The PDK used here is IHP SG13G2 with a modified .lib file: the timing, capacitance and power values were changed, while the .lef, .gds and wire RC files are unchanged. All results below are for the modified .lib, and differ from what the original PDK gives.

[config.mk]
export PLATFORM = ihp-sg13g2
export DESIGN_NAME = lfsr4_gen
export DESIGN_NICKNAME = d
export VERILOG_FILES = /design/src/rtl/lfsr_pkg.sv /design/src/rtl/lfsr4_gen.sv
export SDC_FILE = /design/constraint.sdc
export NUM_CORES = 1
export LEC_CHECK = 0
export BUFFER_PORTS_ARGS = -buffer_cell sg13g2_buf_2
export CORE_AREA = 25 25 88 91
export CTS_CLUSTER_DIAMETER = 80
export DETAILED_ROUTE_END_ITERATION = 12
export DIE_AREA = 0 0 113 116
export GPL_TIMING_DRIVEN = 0
export HOLD_SLACK_MARGIN = 0.08
export LIB_FILES = /design/modified/sg13g2_stdcell_typ_1p20V_25C.lib
export PLACE_DENSITY_LB_ADDON = 0.3
export SKIP_LAST_GASP = 1
export SLEW_MARGIN = 20
export SYNTH_ARGS = -nofsm -noshare
export SYNTH_HDL_FRONTEND = slang
export SYNTH_SLANG_ARGS = --single-unit
[constraint.sdc]
create_clock -name clk -period 1.6 [get_ports clk]
set_input_delay 0.32 -clock clk [delete_from_list [all_inputs] [get_ports clk]]
set_output_delay 0.32 -clock clk [all_outputs]
set_load 0.05 [all_outputs]
[src/rtl/lfsr_pkg.sv]
// Shared definitions for the LFSR receive checker: default sizes, FSM states
// and the LFSR tap set.
package lfsr_pkg;

  localparam int WIDTH_DEF     = 4;
  localparam int GEN_STEPS_DEF = 8;
  localparam int TIMEOUT_DEF   = 32;

  // Feedback taps live on register bits 2, 1 and 0.
  localparam logic [2:0] TAP_MASK = 3'b111;

  typedef enum logic [1:0] {
    ST_IDLE   = 2'd0,
    ST_ACTIVE = 2'd1,
    ST_CHECK  = 2'd2
  } state_e;

endpackage

[src/rtl/lfsr4_gen.sv]
// LFSR register plus step counter; shifts right with feedback into the MSB
// until GEN_STEPS steps have been applied since the last load.
module lfsr4_gen
  import lfsr_pkg::*;
#(
  parameter int WIDTH     = WIDTH_DEF,
  parameter int GEN_STEPS = GEN_STEPS_DEF
) (
  input  logic             clk,
  input  logic             rst,
  input  logic             load,
  input  logic [WIDTH-1:0] seed,
  input  logic             step_en,
  output logic [WIDTH-1:0] value,
  output logic             steps_done
);

  localparam int SW = $clog2(GEN_STEPS + 1);
  localparam logic [SW-1:0] STEPS_MAX = SW'(GEN_STEPS);

  logic [WIDTH-1:0] value_q, value_d;
  logic [SW-1:0]    steps_q, steps_d;
  logic             fb;

  assign fb = ^(value_q[2:0] & TAP_MASK);

  always_comb begin
    value_d = value_q;
    steps_d = steps_q;
    if (load) begin
      value_d = seed;
      steps_d = '0;
    end else if (step_en && (steps_q != STEPS_MAX)) begin
      value_d = {fb, value_q[WIDTH-1:1]};
      steps_d = steps_q + SW'(1);
    end
  end

  always_ff @(posedge clk) begin
    if (rst) begin
      value_q <= '0;
      steps_q <= '0;
    end else begin
      value_q <= value_d;
      steps_q <= steps_d;
    end
  end

  assign value      = value_q;
  assign steps_done = (steps_q == STEPS_MAX);

endmodule

[ihp-sg13g2_excerpts/config.mk]
# From ihp-sg13g2/config.mk (excerpt)
# The design's config.mk overrides what is set with ?=.
export DONT_USE_CELLS += \
sg13g2_lgcp_1 \
sg13g2_sighold \
sg13g2_slgcp_1 \
sg13g2_dfrbp_2
export IO_PLACER_V ?= Metal2
export IO_PLACER_H ?= Metal3
export CORE_MARGIN ?= 17.5
export PLACE_DENSITY ?= 0.65
export MIN_ROUTING_LAYER    ?= Metal2
export MAX_ROUTING_LAYER    ?= Metal5
[ihp-sg13g2_excerpts/tech.lef]
# From ihp-sg13g2/lef/sg13g2_tech.lef (excerpt)
LAYER Metal1
  TYPE ROUTING ;
  DIRECTION HORIZONTAL ;
  PITCH 0.42 ;
  WIDTH 0.16 ;
END Metal1
LAYER Metal2
  TYPE ROUTING ;
  DIRECTION VERTICAL ;
  PITCH 0.48 ;
  WIDTH 0.20 ;
END Metal2
LAYER Metal3
  TYPE ROUTING ;
  DIRECTION HORIZONTAL ;
  PITCH 0.42 ;
  WIDTH 0.20 ;
END Metal3
LAYER Metal4
  TYPE ROUTING ;
  DIRECTION VERTICAL ;
  PITCH 0.48 ;
  WIDTH 0.20 ;
END Metal4
LAYER Metal5
  TYPE ROUTING ;
  DIRECTION HORIZONTAL ;
  PITCH 0.42 ;
  WIDTH 0.20 ;
END Metal5
# From ihp-sg13g2/lef/sg13g2_stdcell.lef (excerpt)
SITE CoreSite
  CLASS CORE ;
  SIZE 0.48 BY 3.78 ;
END CoreSite
[ihp-sg13g2_excerpts/setRC.tcl]
# From ihp-sg13g2/setRC.tcl (excerpt)
# Resistance in kohm and capacitance in pF, per um of wire. Final timing uses extracted values instead.
set_layer_rc -layer Metal2 -resistance 2.53519E-03 -capacitance 1.69121E-04
set_layer_rc -layer Metal3 -resistance 1.54329E-03 -capacitance 1.82832E-04
set_layer_rc -layer Metal4 -resistance 6.31424E-04 -capacitance 1.66454E-04
set_layer_rc -layer Metal5 -resistance 6.84051E-04 -capacitance 8.57431E-05
set_wire_rc -signal -resistance 2.07259E-03 -capacitance 1.73072E-04
set_wire_rc -clock -resistance 2.48603E-03 -capacitance 1.44812E-04
[ihp-sg13g2_excerpts/modified/cells.lib]
/* modified .lib (not the original values) */
/* Excerpt of the modified library that the flow read. It holds, for a selection of cell families,
   the type with the most instances after synthesis (run 1). Some cells of the worst setup path
   after synthesis (run 1) are included. Some of that path's arcs have their delay table, with only
   the index points near the path's slews and loads. Where several tables fit an arc's edges, the
   slowest sets its delay; tables that set no delay on this path are left out. The other tables are
   samples, cut to their first index points. Other cells, attributes and tables are omitted. */
/* /design/modified/sg13g2_stdcell_typ_1p20V_25C.lib (modified) */
library (sg13g2_stdcell_typ_1p20V_25C) {
  delay_model : table_lookup;
  capacitive_load_unit (1,pf);
  leakage_power_unit : "1pW";
  time_unit : "1ns";
  voltage_unit : "1V";
  input_threshold_pct_fall : 50;
  input_threshold_pct_rise : 50;
  nom_voltage : 1.2;
  output_threshold_pct_fall : 50;
  output_threshold_pct_rise : 50;
  slew_lower_threshold_pct_fall : 20;
  slew_lower_threshold_pct_rise : 20;
  slew_upper_threshold_pct_fall : 80;
  slew_upper_threshold_pct_rise : 80;
  power_lut_template (POWER_7x7ds1) {
    variable_1 : input_transition_time;
    variable_2 : total_output_net_capacitance;
  }
  lu_table_template (TIMING_DELAY_7x7ds1) {
    variable_1 : input_net_transition;
    variable_2 : total_output_net_capacitance;
  }
  power_lut_template (passive_POWER_7x1ds1) {
    variable_1 : input_transition_time;
  }
  cell (sg13g2_a21oi_1) {
    area : 9.072;
    pin (Y) {
      direction : "output";
      function : "!((A1*A2)+B1)";
      timing () {
        related_pin : "A2";
        timing_sense : negative_unate;
        timing_type : combinational;
        cell_fall (TIMING_DELAY_7x7ds1) {
          index_1 ("0.0186, 0.0966");
          index_2 ("0.001, 0.0234, 0.039");
          values ( \
            "0.0594679, 0.18801, 0.275064", \
            "0.0986343, 0.238793, 0.326569" \
          );
        }
      }
    }
    pin (A1) {
      direction : "input";
      capacitance : 0.00424963;
    }
    pin (A2) {
      direction : "input";
      capacitance : 0.00429978;
    }
    pin (B1) {
      direction : "input";
      capacitance : 0.00405839;
    }
  }
  cell (sg13g2_a21oi_2) {
    area : 14.5152;
    cell_leakage_power : 327.393;
    pin (Y) {
      direction : "output";
      function : "!((A1*A2)+B1)";
    }
    pin (A1) {
      direction : "input";
      capacitance : 0.00819639;
    }
    pin (A2) {
      direction : "input";
      capacitance : 0.00857319;
    }
    pin (B1) {
      direction : "input";
      capacitance : 0.00795256;
    }
  }
  cell (sg13g2_and3_1) {
    area : 12.7008;
    cell_leakage_power : 123.196;
    pin (X) {
      direction : "output";
      function : "(A*B*C)";
      timing () {
        related_pin : "A";
        timing_sense : positive_unate;
        timing_type : combinational;
        cell_rise (TIMING_DELAY_7x7ds1) {
          index_1 ("0.0186, 0.0966, 0.174");
          index_2 ("0.001, 0.0234");
          values ( \
            "0.143841, 0.264813", \
            "0.19472, 0.316509", \
            "0.231758, 0.356003" \
          );
        }
      }
    }
    pin (A) {
      direction : "input";
      capacitance : 0.00301751;
    }
    pin (B) {
      direction : "input";
      capacitance : 0.00299215;
    }
    pin (C) {
      direction : "input";
      capacitance : 0.00300175;
    }
  }
  cell (sg13g2_buf_8) {
    area : 23.5872;
    cell_leakage_power : 505.664;
    pin (X) {
      direction : "output";
      function : "A";
      timing () {
        related_pin : "A";
        timing_sense : positive_unate;
        timing_type : combinational;
        cell_rise (TIMING_DELAY_7x7ds1) {
          index_1 ("0.0186, 0.0966");
          index_2 ("0.001, 0.1872");
          values ( \
            "0.11621, 0.267719", \
            "0.194851, 0.348806" \
          );
        }
      }
    }
    pin (A) {
      direction : "input";
      capacitance : 0.0099363;
    }
  }
  cell (sg13g2_dfrbpq_1) {
    area : 48.9888;
    cell_leakage_power : 587.093;
    pin (Q) {
      direction : "output";
      function : "IQ";
      timing () {
        related_pin : "CLK";
        timing_sense : non_unate;
        timing_type : rising_edge;
        cell_rise (TIMING_DELAY_7x7ds1) {
          index_1 ("0.0186, 0.0966");
          index_2 ("0.039, 0.0648");
          values ( \
            "0.28871, 0.367049", \
            "0.330416, 0.408364" \
          );
        }
      }
    }
    pin (CLK) {
      direction : "input";
      capacitance : 0.0034898;
      internal_power () {
        rise_power (passive_POWER_7x1ds1) {
          index_1 ("0.0186, 0.0966, 0.174");
          values ( \
            "0.0108259, 0.0104473, 0.0104732" \
          );
        }
      }
    }
    pin (D) {
      direction : "input";
      capacitance : 0.00178872;
    }
    pin (RESET_B) {
      direction : "input";
      capacitance : 0.00640919;
    }
    ff (IQ,IQN) {
      clear : "RESET_B'";
      clocked_on : "CLK";
      next_state : "D";
    }
  }
  cell (sg13g2_inv_1) {
    area : 5.4432;
    cell_leakage_power : 88.8345;
    pin (Y) {
      direction : "output";
      function : "!(A)";
      timing () {
        related_pin : "A";
        timing_sense : negative_unate;
        timing_type : combinational;
        cell_rise (TIMING_DELAY_7x7ds1) {
          index_1 ("0.0186, 0.0966");
          index_2 ("0.001, 0.0234");
          values ( \
            "0.0421576, 0.174039", \
            "0.0816585, 0.261127" \
          );
        }
      }
    }
    pin (A) {
      direction : "input";
      capacitance : 0.00418648;
    }
  }
  cell (sg13g2_mux2_2) {
    area : 19.9584;
    cell_leakage_power : 207.226;
    pin (X) {
      direction : "output";
      function : "(!S*A0)+(S*A1)";
      timing () {
        related_pin : "A1";
        timing_sense : positive_unate;
        timing_type : combinational;
        cell_rise (TIMING_DELAY_7x7ds1) {
          index_1 ("0.0966, 0.174, 0.3294");
          index_2 ("0.001, 0.0468");
          values ( \
            "0.169937, 0.289173", \
            "0.206306, 0.329705", \
            "0.259141, 0.391254" \
          );
        }
      }
      internal_power () {
        related_pin : "S";
        rise_power (POWER_7x7ds1) {
          index_1 ("0.0186, 0.0966");
          index_2 ("0.001, 0.0468");
          values ( \
            "0.0123191, 0.0130592", \
            "0.0122878, 0.0129756" \
          );
        }
      }
    }
    pin (A0) {
      direction : "input";
      capacitance : 0.00393635;
    }
    pin (A1) {
      direction : "input";
      capacitance : 0.00408288;
    }
    pin (S) {
      direction : "input";
      capacitance : 0.0071599;
    }
  }
  cell (sg13g2_nand4_1) {
    area : 10.8864;
    cell_leakage_power : 80.5832;
    pin (Y) {
      direction : "output";
      function : "!(A*B*C*D)";
      timing () {
        related_pin : "A";
        timing_sense : negative_unate;
        timing_type : combinational;
        cell_rise (TIMING_DELAY_7x7ds1) {
          index_1 ("0.0186, 0.0966, 0.174");
          index_2 ("0.001, 0.0234");
          values ( \
            "0.0359758, 0.119793", \
            "0.0693334, 0.176877", \
            "0.0858945, 0.222399" \
          );
        }
      }
    }
    pin (A) {
      direction : "input";
      capacitance : 0.00292845;
    }
    pin (B) {
      direction : "input";
      capacitance : 0.00307055;
    }
    pin (C) {
      direction : "input";
      capacitance : 0.00308965;
    }
    pin (D) {
      direction : "input";
      capacitance : 0.00305933;
    }
  }
  cell (sg13g2_nor2_1) {
    area : 7.2576;
    cell_leakage_power : 81.265;
    pin (Y) {
      direction : "output";
      function : "!(A+B)";
      timing () {
        related_pin : "A";
        timing_sense : negative_unate;
        timing_type : combinational;
        cell_rise (TIMING_DELAY_7x7ds1) {
          index_1 ("0.0186, 0.0966, 0.174");
          index_2 ("0.001, 0.0234");
          values ( \
            "0.0809594, 0.33373", \
            "0.126628, 0.393797", \
            "0.151443, 0.446208" \
          );
        }
      }
      internal_power () {
        related_pin : "B";
        rise_power (POWER_7x7ds1) {
          index_1 ("0.0186, 0.0966, 0.174");
          index_2 ("0.001, 0.0234, 0.039");
          values ( \
            "0.00178203, 0.00211535, 0.00211735", \
            "0.00171549, 0.00191327, 0.00194161", \
            "0.00183842, 0.00189563, 0.00191082" \
          );
        }
      }
    }
    pin (A) {
      direction : "input";
      capacitance : 0.00443939;
    }
    pin (B) {
      direction : "input";
      capacitance : 0.00426183;
    }
  }
  cell (sg13g2_o21ai_1) {
    area : 9.072;
    cell_leakage_power : 83.5824;
    pin (Y) {
      direction : "output";
      function : "!((A1+A2)*B1)";
      timing () {
        related_pin : "A1";
        timing_sense : negative_unate;
        timing_type : combinational;
        cell_rise (TIMING_DELAY_7x7ds1) {
          index_1 ("0.0186, 0.0966, 0.174");
          index_2 ("0.001, 0.0234");
          values ( \
            "0.108952, 0.364512", \
            "0.155418, 0.417332", \
            "0.185631, 0.462537" \
          );
        }
      }
    }
    pin (A1) {
      direction : "input";
      capacitance : 0.00441673;
    }
    pin (A2) {
      direction : "input";
      capacitance : 0.00437619;
    }
    pin (B1) {
      direction : "input";
      capacitance : 0.00420462;
    }
  }
  cell (sg13g2_tiehi) {
    area : 7.2576;
    cell_leakage_power : 40.0656;
    pin (L_HI) {
      direction : "output";
      function : "1";
    }
  }
  cell (sg13g2_xnor2_1) {
    area : 14.5152;
    cell_leakage_power : 216.191;
    pin (Y) {
      direction : "output";
      function : "!(A^B)";
    }
    pin (A) {
      direction : "input";
      capacitance : 0.00742076;
    }
    pin (B) {
      direction : "input";
      capacitance : 0.00671657;
    }
  }
  cell (sg13g2_xor2_1) {
    area : 14.5152;
    pin (X) {
      direction : "output";
      function : "(A^B)";
      timing () {
        related_pin : "A";
        timing_sense : positive_unate;
        timing_type : combinational;
        when : "!B";
        cell_rise (TIMING_DELAY_7x7ds1) {
          index_1 ("0.174, 0.3294");
          index_2 ("0.001, 0.0234");
          values ( \
            "0.248518, 0.494959", \
            "0.316821, 0.561908" \
          );
        }
      }
    }
    pin (A) {
      direction : "input";
      capacitance : 0.00758376;
    }
    pin (B) {
      direction : "input";
      capacitance : 0.00677901;
    }
  }
}
(results with the modified .lib)
* Use of the excerpt's cells after synthesis (run 1)
Cells by type:
- dfrbpq_1 | count 8, total area 391.9 µm²
- nor2_1 | count 7, total area 50.8 µm²
- mux2_2 | count 4, total area 79.8 µm²
- inv_1 | count 4, total area 21.8 µm²
- xnor2_1 | count 3, total area 43.5 µm²
- xor2_1 | count 3, total area 43.5 µm²
- buf_8 | count 1, total area 23.6 µm²
- a21oi_2 | count 1, total area 14.5 µm²
- and3_1 | count 1, total area 12.7 µm²
- nand4_1 | count 1, total area 10.9 µm²
- a21oi_1 | count 1, total area 9.1 µm²
- o21ai_1 | count 1, total area 9.1 µm²
- tiehi | count 1, total area 7.3 µm²
- other types (7) | count 11, total area 125.2 µm²
- total | count 47, total area 843.7 µm²

* Slew, load and delay along the worst setup path after synthesis (run 1)
Ideal clock, no wire load.
Launch: path kind reg2reg, launch clock arrival 0.0000 ns
Arcs:
- dfrbpq_1 | timing arc CLK->Q, transitions rise->rise, input transition 0.0000 ns, fanout 3, output load 0.0621 pF, cell delay 0.3489 ns
- xor2_1 | timing arc A->X, transitions rise->rise, input transition 0.2813 ns, fanout 1, output load 0.0067 pF, cell delay 0.3586 ns
- xnor2_1 | timing arc B->Y, transitions rise->rise, input transition 0.2010 ns, fanout 1, output load 0.0041 pF, cell delay 0.2542 ns
- mux2_2 | timing arc A1->X, transitions rise->rise, input transition 0.1745 ns, fanout 1, output load 0.0044 pF, cell delay 0.2155 ns
- a21oi_1 | timing arc A2->Y, transitions rise->fall, input transition 0.0544 ns, fanout 1, output load 0.0018 pF, cell delay 0.0823 ns
End of the path: data arrival time 1.2596 ns, data required time 1.4438 ns, setup slack 0.1842 ns

(results with the modified .lib)
==> results of run 1 <==
layer usage:
| metal | vias up | GRT usage | part of all wire |
|---|---|---|---|
| Metal2 | 129 | 0.0369 | 0.51 |
| Metal5 | - | 0 | 0 |
| Metal3 | 2 | 0.0328 | 0.49 |
| Metal1 | 202 | - | - |
| Metal4 | 0 | 0 | 0.0034 |
cells by family (layout without fill, tap and decap cells):
kind of cell | Yosys count | count (layout) | share of synthesized area
AO/OA/AOI/OAI | 3 | 3 | 0.0387
AND/OR/NAND/NOR | 20 | 20 | 0.237
buffers and inverters | 5 | 22 | 0.0538
other | 1 | 8 | 0.00860
flip-flops | 8 | 8 | 0.465
multiplexers | 4 | 4 | 0.0946
XOR/XNOR | 6 | 6 | 0.103
per-stage QoR:
stage / hold WS (ps) / cells / total power [mW]
after floorplan: 404 / 54 / 0.333
after global placement: 564 / 65 / 0.353
after detailed placement: 554 / 65 / 0.353
after CTS: 206 / 71 / 0.435
after global routing: 187 / 71 / 0.451
final: 211 / 71 / 0.431
layout make-up:
| type | instances | area [um2] |
|---|---|---|
| Multi-Input combinational cell | 33 | 399 |
| Fill cell | 282 | 2950 |
| Timing Repair Buffer | 14 | 136 |
| Clock buffer | 3 | 27.2 |
| Buffer | 1 | 23.6 |
| Inverter | 4 | 21.8 |
| Tie cell | 8 | 58.1 |
| Sequential cell | 8 | 397 |
how the worst min path moves through the flow:
| stage | startpoint | to | slack (ps) |
|---|---|---|---|
| after global placement | steps_q[3] | steps_q[3] | 560 |
| after floorplan | rst | value[0] | 400 |
| final | load | steps_q[0] | 210 |
| after CTS | load | steps_q[1] | 210 |
| after global routing | load | steps_q[2] | 190 |
| after detailed placement | steps_q[3] | steps_q[3] | 550 |
cell usage after synthesis, drive strengths merged:
master / number
dfrbpq: 8
a21oi: 2
and3: 1
mux2: 4
and2: 1
nand2: 1
nor3: 6
nor2: 8
xnor2: 3
nand4: 1
nor2b: 1
nand3: 1
o21ai: 1
tiehi: 1
inv: 4
xor2: 3
buf: 1
power by group:
group | internal [mW] | switching, mW
Sequential | 0.271 | 0.00674
Combinational | 0.0259 | 0.0414
Clock | 0.0354 | 0.0503
Total | 0.333 | 0.0984
state kept, by name, indices dropped and copies added (netlist names):
register,cells
steps_q,4
value,4
worst max-delay path, stage by stage, from the launching register on:
cell	delay, ps
dfrbpq_2	240
nor2b_2	200
and2_1	210
buf_8	230
repair_timing:
item | 4_1_cts | 5_1_grt
resized for setup | 5 | 0
setup buffers | 3 | 0
hold endpoints to repair | 0 | 0
pin swaps | 2 | 3
endpoints found under the setup margin | 1 | 5
hold buffers | 0 | 0
==> results.py, run 1 <==
metrics = {
    "run_status": {
        "outcome": "complete, no violations",
    },
    "grt": {
        "grt_pass1_vias": 359,
        "grt_use_total": 0.0174,
        "antenna_found_initial": 0,
        "grt_max_degree": 9,
        "grt_pass1_wl_mm": 2.30,
        "grt_remaining_overflow": 0,
    },
    "floorplanning": {
        "die_height_um": 116,
        "die_w_um": 113,
        "placeableCoreArea_um2": 4010,
        "rows": 17,
        "initial_core_util": 0.210,
        "io_pins": 13,
        "taps": 0,
        "die_area_um2": 13100,
    },
    "timing": {
        "skew_ps": 10.1,
        "relSlewSlack": 0.881,
        "tightest_slew_ps": 299,
        "fin_crit_sh": 0.976,
        "drv_fanout": 0,
        "fmax_mhz": 640,
        "fin_ws_ps": 38.3,
        "fin_tns_setup_ps": 0,
        "grt_setup_unrepaired": "true",
        "drv_slew": 0,
        "finalSetupViolCount": 0,
        "hold_viol": 0,
        "layout_min_cycle_time_ps": 1560,
    },
    "place": {
        "dpl-instance-area_um2": 994,
        "place_congestion": 0.480,
        "dp.final_hpwl_mm": 1.21,
        "place_ws_ps": 0.706,
        "numPortBuffers": 11,
    },
    "yosys": {
        "yosys.cell_types.count": 20,
        "yosys.area.top_type": "dfrbpq_1",
        "syn_inst": 47,
        "synthesis.area_um2": 844,
        "yosysWarnings": 1,
        "yosysSeqAreaShare": 0.465,
        "synthDominantCellAreaShare": 0.465,
        "syn_avg_cell_area_um2": 18.0,
        "synth_area_leaders": "dfrbpq_1 (46%), mux2_2 (9.5%), nor2_1 (6.0%)",
        "synth-seq-cells": 8,
    },
    "clock_network": {
        "cts_sinks": 8,
        "insertion_delay_ps": 370,
        "cts-root-buf": "buf_2",
        "clock_path_buffers": 2,
        "numCtsBuffers": 3,
        "cts_htree_levels": 1,
        "cts.clk_slew.worst_paths_ps": 120,
        "cts_tree": "done",
    },
    "power_and_ir_drop": {
        "leakagePower_nw": 133,
        "p_per_area_nw_per_um2": 406,
        "ir_worst_vdd_uv": 2830,
    },
    "worst_setup_path": {
        "crit_path_end": "steps_done",
        "worst_r2r_path_depth": 5,
        "endpoint_kind": "output port",
        "cp-start-kind": "flip-flop",
        "required_ps": 1280,
        "worstSetupStartpoint": "steps_q[3]",
        "path_max_fanout": 2,
        "cp_data_arrival_time_ps": 1240,
        "reg2reg_from": "steps_q[3]",
        "regToRegEndpoint": "steps_q[0]",
        "r2r_slack_ps": 70,
        "path_class": "flip-flop to output port",
    },
    "finish": {
        "final_area_um2": 1060,
        "diodes": 0,
        "nets": 81,
        "most-common-layout-cells": "buf_2 (13), tiehi (8), nor2_1 (7), dfrbpq_1 (5)",
        "final_util": 0.265,
        "final_common_cell": "buf_2",
        "area_growth_pct": 26.0,
        "drive_gt1_frac": 0.394,
    },
    "min_path": {
        "hold_class": "input pin to flip-flop",
        "worstHoldPathCells": 2,
    },
    "routing": {
        "routedWlPerCell_um": 20.7,
        "routed_wl_mm": 1.47,
        "wl_metal3_um": 722,
        "drtPass1Iterations": 3,
        "wl_metal2_um": 743,
        "via_count": 333,
        "drt_iter0_drc": 17,
        "metal4RoutedLength_um": 5,
        "post_drt_via_cell_ratio": 4.69,
        "drcViolationCount": 0,
        "ant_nets": 0,
    },
    "run": {
        "drv_cap": 0,
    },
}
Power figures use the tool's default switching activity.
==> run 2: changes to the inputs <==
==> constraint.sdc (replaced) <==
create_clock -name clk -period 1.6 [get_ports clk]
set_input_delay 0.08 -clock clk [delete_from_list [all_inputs] [get_ports clk]]
set_output_delay 0.08 -clock clk [all_outputs]
set_load 0.05 [all_outputs]
(results with the modified .lib)
==> results.py, run 2 (synthesis gave the netlist of run 1 again) <==
metrics = {
    "grt": {
        "antenna_found_initial": 0,
        "use_metal2": 0.0366,
        "grt_use_total": 0.0173,
        "grt_most_used_layer": "Metal2",
        "grt_max_degree": 8,
        "grt_remaining_overflow": 0,
        "grt_pass1_vias": 366,
        "metal3_usage": 0.0328,
        "grt_pass1_wl_mm": 2.31,
        "grtUsagemetal4": 0,
    },
    "timing": {
        "grt_setup_unrepaired": "false",
        "fmax_mhz": 680,
        "fin_tns_setup_ps": 0,
        "fin_crit_sh": 0.920,
        "drv_slew": 0,
        "hold_viol": 0,
        "skew_ps": 15.4,
        "layout_min_cycle_time_ps": 1470,
        "finalSetupViolCount": 0,
        "fin_ws_ps": 129,
        "drv_fanout": 0,
        "relSlewSlack": 0.881,
        "tightest_slew_ps": 299,
    },
    "clock_network": {
        "clock_path_buffers": 2,
        "cts_sinks": 8,
        "cts.clk_slew.worst_paths_ps": 130,
        "insertion_delay_ps": 370,
        "cts_tree": "done",
        "postCtsSetupBuffers": 0,
        "numCtsBuffers": 3,
        "cts_htree_levels": 1,
        "cts-root-buf": "buf_2",
    },
    "floorplanning": {
        "placeableCoreArea_um2": 4010,
        "die_area_um2": 13100,
        "rows": 17,
        "die_height_um": 116,
        "io_pins": 13,
        "die_w_um": 113,
        "taps": 0,
        "initial_core_util": 0.210,
    },
    "min_path": {
        "hp-start": "seed[0]",
        "hold_class": "input pin to flip-flop",
    },
    "routing": {
        "routedWlPerCell_um": 21.1,
        "wl_metal2_um": 742,
        "via_count": 328,
        "post_drt_via_cell_ratio": 4.69,
        "wl_metal3_um": 727,
        "drtPass1Iterations": 2,
        "routed_wl_mm": 1.48,
        "drcViolationCount": 0,
        "ant_nets": 0,
        "metal4RoutedLength_um": 5,
        "drt_iter0_drc": 14,
    },
    "finish": {
        "most-common-layout-cells": "buf_2 (14), dfrbpq_1 (8), tiehi (8), nor2_1 (7)",
        "final_common_cell": "buf_2",
        "drive_gt1_frac": 0.357,
        "nets": 80,
        "fill_cells": 278,
        "area_growth_pct": 24.9,
        "fin_cells": 70,
        "diodes": 0,
    },
    "run": {
        "drv_cap": 0,
    },
    "worst_setup_path": {
        "regToRegEndpoint": "value[1]",
        "endpoint_kind": "flip-flop",
        "crit_path_end": "value[1]",
        "path_cells": "nor2_2, a21oi_2, mux2_2, nor3_2",
        "worstSetupStartpoint": "steps_q[0]",
        "cp_data_arrival_time_ps": 1670,
        "reg2reg_from": "steps_q[0]",
        "worst_r2r_path_depth": 4,
        "worst_path_max_delay_cell": "mux2_2",
        "r2r_slack_ps": 130,
        "path_class": "flip-flop to flip-flop",
        "path_max_fanout": 5,
        "critPathMaxStageDelay_ps": 360,
        "required_ps": 1800,
        "cp-start-kind": "flip-flop",
    },
    "place": {
        "dp.final_hpwl_mm": 1.21,
        "numPortBuffers": 11,
        "place_congestion": 0.480,
        "place_ws_ps": 182,
        "dp.cells": 65,
    },
    "run_status": {
        "outcome": "complete, no violations",
    },
    "power_and_ir_drop": {
        "ir_worst_vdd_uv": 2100,
        "leakagePower_nw": 134,
        "p_per_area_nw_per_um2": 411,
    },
}
==> run 2: changes by cell type in the layout (fill, tap and decap cells not counted) <==
cell / before / now
buf_8: 2 / 1
buf_1: 3 / 0
dfrbpq_1: 5 / 8
buf_2: 13 / 14
dlygate4sd3_1: 0 / 2
dfrbpq_2: 3 / 0
==> run 2: where the power goes <==
group	internal (mW)	switching, mW
sequential	0.271	0.00666
combinational	0.0282	0.0414
clock	0.0355	0.0507
==> run 2: worst max-delay path, delay by kind of cell, from the launching register on <==
kind             cells  cell delay (ps)
flip-flops           1              310
multiplexers         1              360
AND/OR/NAND/NOR      2              340
AO/OA/AOI/OAI        1              290
==> run 2: worst min-delay path by stage <==
| stage | slack (ps) | to | depth (start not counted) |
|---|---|---|---|
| 2_1_floorplan | 160 | value[0] | 1 |
| 3_3_place_gp | 370 | steps_q[0] | 2 |
| 3_5_place_dp | 370 | steps_q[1] | 2 |
| 4_1_cts | 130 | value[0] | 3 |
| 5_1_grt | 120 | value[0] | 3 |
| 6_report | 120 | value[0] | 3 |
==> run 2: final cells by class <==
cell class	count	area, um2	area share
timing repair buffer	13	132	0.126
inverter	4	21.8	0.0207
sequential	8	392	0.372
buffer	1	23.6	0.0224
multi-input combinational	33	399	0.379
clock buffer	3	27.2	0.0258
tie	8	58.1	0.0551
==> run 2: per-layer routing <==
layer	share of wire	vias to the layer above
Metal5	0	-
Metal4	0.0034	0
Metal3	0.49	2
Metal2	0.50	127
Metal1	-	199
==> run 2: what timing repair did <==
item,in CTS,in global routing
resized for setup,0,0
hold endpoints to repair,4,0
hold buffers,2,0
==> run 2: metrics by stage <==
step | total power [mW] | area (um2) | hold WS, ps | utilization
after CTS | 0.437 | 1050 | 127 | 0.263
after floorplan | 0.333 | 894 | 164 | -
after global routing | 0.453 | 1050 | 119 | 0.263
after global placement | 0.353 | 994 | 370 | 0.248
final | 0.433 | 1050 | 122 | 0.263
after detailed placement | 0.353 | 994 | 372 | 0.248
==> run 3: changes to the inputs <==
--- a/config.mk
+++ b/config.mk
@@ -14,6 +14,7 @@
 export HOLD_SLACK_MARGIN = 0.08
 export LIB_FILES = /design/modified/sg13g2_stdcell_typ_1p20V_25C.lib
 export PLACE_DENSITY_LB_ADDON = 0.3
+export SETUP_SLACK_MARGIN = 0.5
 export SKIP_LAST_GASP = 1
 export SLEW_MARGIN = 20
 export SYNTH_ARGS = -nofsm -noshare
(results with the modified .lib)
==> results.py, run 3 (synthesis gave the netlist of run 1 again) <==
metrics = {
    "worst_setup_path": {
        "path_max_fanout": 2,
        "endpoint_kind": "output port",
        "cp_top_family": "simple AND/OR/NAND/NOR gates",
        "required_ps": 1520,
        "worst_path_max_delay_cell": "dfrbpq_2",
        "critPathMaxStageDelay_ps": 250,
        "cp_data_arrival_time_ps": 1330,
        "cp_num_buf_inv": 1,
        "path_class": "flip-flop to output port",
        "cp-start-kind": "flip-flop",
        "path_cells": "nor2b_2, and2_1, buf_8",
    },
    "grt": {
        "use_metal2": 0.0380,
        "grt_use_total": 0.0178,
        "antenna_found_initial": 0,
        "grt_most_used_layer": "Metal2",
        "metal3_usage": 0.0336,
        "grt_remaining_overflow": 0,
        "grtUsagemetal4": 0,
        "grt_pass1_vias": 391,
        "grt_pass1_wl_mm": 2.43,
        "grt_max_degree": 9,
    },
    "timing": {
        "fmax_mhz": 711,
        "grt_setup_unrepaired": "true",
        "fin_hold_ws_ps": -30.5,
        "drv_slew": 0,
        "drv_fanout": 0,
        "fin_ws_ps": 194,
        "layout_min_cycle_time_ps": 1410,
        "fin_crit_sh": 0.879,
        "skew_ps": 12.3,
        "hold_viol": 3,
        "tightest_slew_ps": 336,
        "finalSetupViolCount": 0,
        "relSlewSlack": 0.866,
        "fin_tns_setup_ps": 0,
    },
    "run_status": {
        "outcome": "finished with violations",
        "violations": "hold timing",
    },
    "place": {
        "dp.final_hpwl_mm": 1.18,
        "numPortBuffers": 11,
        "place_ws_ps": 221,
        "place_congestion": 0.488,
    },
    "power_and_ir_drop": {
        "leakagePower_nw": 131,
        "ir_worst_vdd_uv": 1660,
        "p_per_area_nw_per_um2": 400,
    },
    "clock_network": {
        "cts-root-buf": "buf_2",
        "cts_sinks": 8,
        "holdBufCountCts": 1,
        "insertion_delay_ps": 380,
        "cts_htree_levels": 1,
        "cts_tree": "done",
        "cts.clk_slew.worst_paths_ps": 120,
        "numCtsBuffers": 3,
        "clock_path_buffers": 2,
    },
    "finish": {
        "diodes": 0,
        "nets": 81,
        "most-common-layout-cells": "buf_2 (12), tiehi (8), nor2_1 (7), dfrbpq_2 (6)",
        "area_growth_pct": 32.9,
        "fill_cells": 286,
        "final_common_cell": "buf_2",
        "regArea_um2": 403,
        "multi_input_area_um2": 405,
        "final_util": 0.280,
        "drive_gt1_frac": 0.458,
    },
    "floorplanning": {
        "placeableCoreArea_um2": 4010,
        "die_height_um": 116,
        "die_area_um2": 13100,
        "taps": 0,
        "die_w_um": 113,
        "initial_core_util": 0.210,
        "rows": 17,
        "io_pins": 13,
    },
    "routing": {
        "routedWlPerCell_um": 20.8,
        "ant_nets": 0,
        "post_drt_via_cell_ratio": 4.68,
        "drt_iter0_drc": 15,
        "routed_wl_mm": 1.50,
        "drtPass1Iterations": 2,
        "via_count": 337,
        "drcViolationCount": 0,
    },
    "run": {
        "drv_cap": 0,
    },
    "min_path": {
        "hold_class": "input pin to flip-flop",
    },
}
[run 3: repair_timing]
action                                 CTS  global route
resized for setup                        7             4
setup buffers                            2             0
pin swaps                                6             4
endpoints found under the hold margin    4             3
setup endpoints to repair                8            11
[run 3: stage by stage]
step / cell area [um2] / cells / hold slack, ps / power, mW
floorplan: 900 / 54 / 163 / 0.334
detailed placement: 1000 / 65 / 375 / 0.354
CTS: 1100 / 72 / -38.9 / 0.448
global placement: 1000 / 65 / 371 / 0.354
finish: 1120 / 72 / -30.5 / 0.448
global route: 1120 / 72 / -50.9 / 0.469
[run 3: routing by layer]
| metal | wire, um | vias up |
|---|---|---|
| Metal5 | 0 | - |
| Metal4 | 7 | 0 |
| Metal1 | - | 201 |
| Metal2 | 757 | 134 |
| Metal3 | 729 | 2 |
[run 3: path summary, 6_finish.rpt]
path	start	end	slack, ps	depth (start not counted)
setup reg to reg	steps_q[3]	steps_q[0]	210	4
setup / recovery	steps_q[3]	steps_done	190	3
hold reg to reg	steps_q[2]	steps_q[2]	570	2
hold / removal	load	steps_q[2]	-30	2
[run 3: final cells by class]
| cell class | instances | area share |
|---|---|---|
| Inverter | 4 | 0.0194 |
| Sequential cell | 8 | 0.359 |
| Multi-Input combinational cell | 33 | 0.361 |
| Tie cell | 8 | 0.0518 |
| Clock buffer | 4 | 0.0307 |
| Timing Repair Buffer | 14 | 0.157 |
| Buffer | 1 | 0.0210 |
[run 3: power by group]
part           switching (mW)  internal, mW
clock network          0.0502        0.0419
registers             0.00734         0.273
logic                  0.0432        0.0328
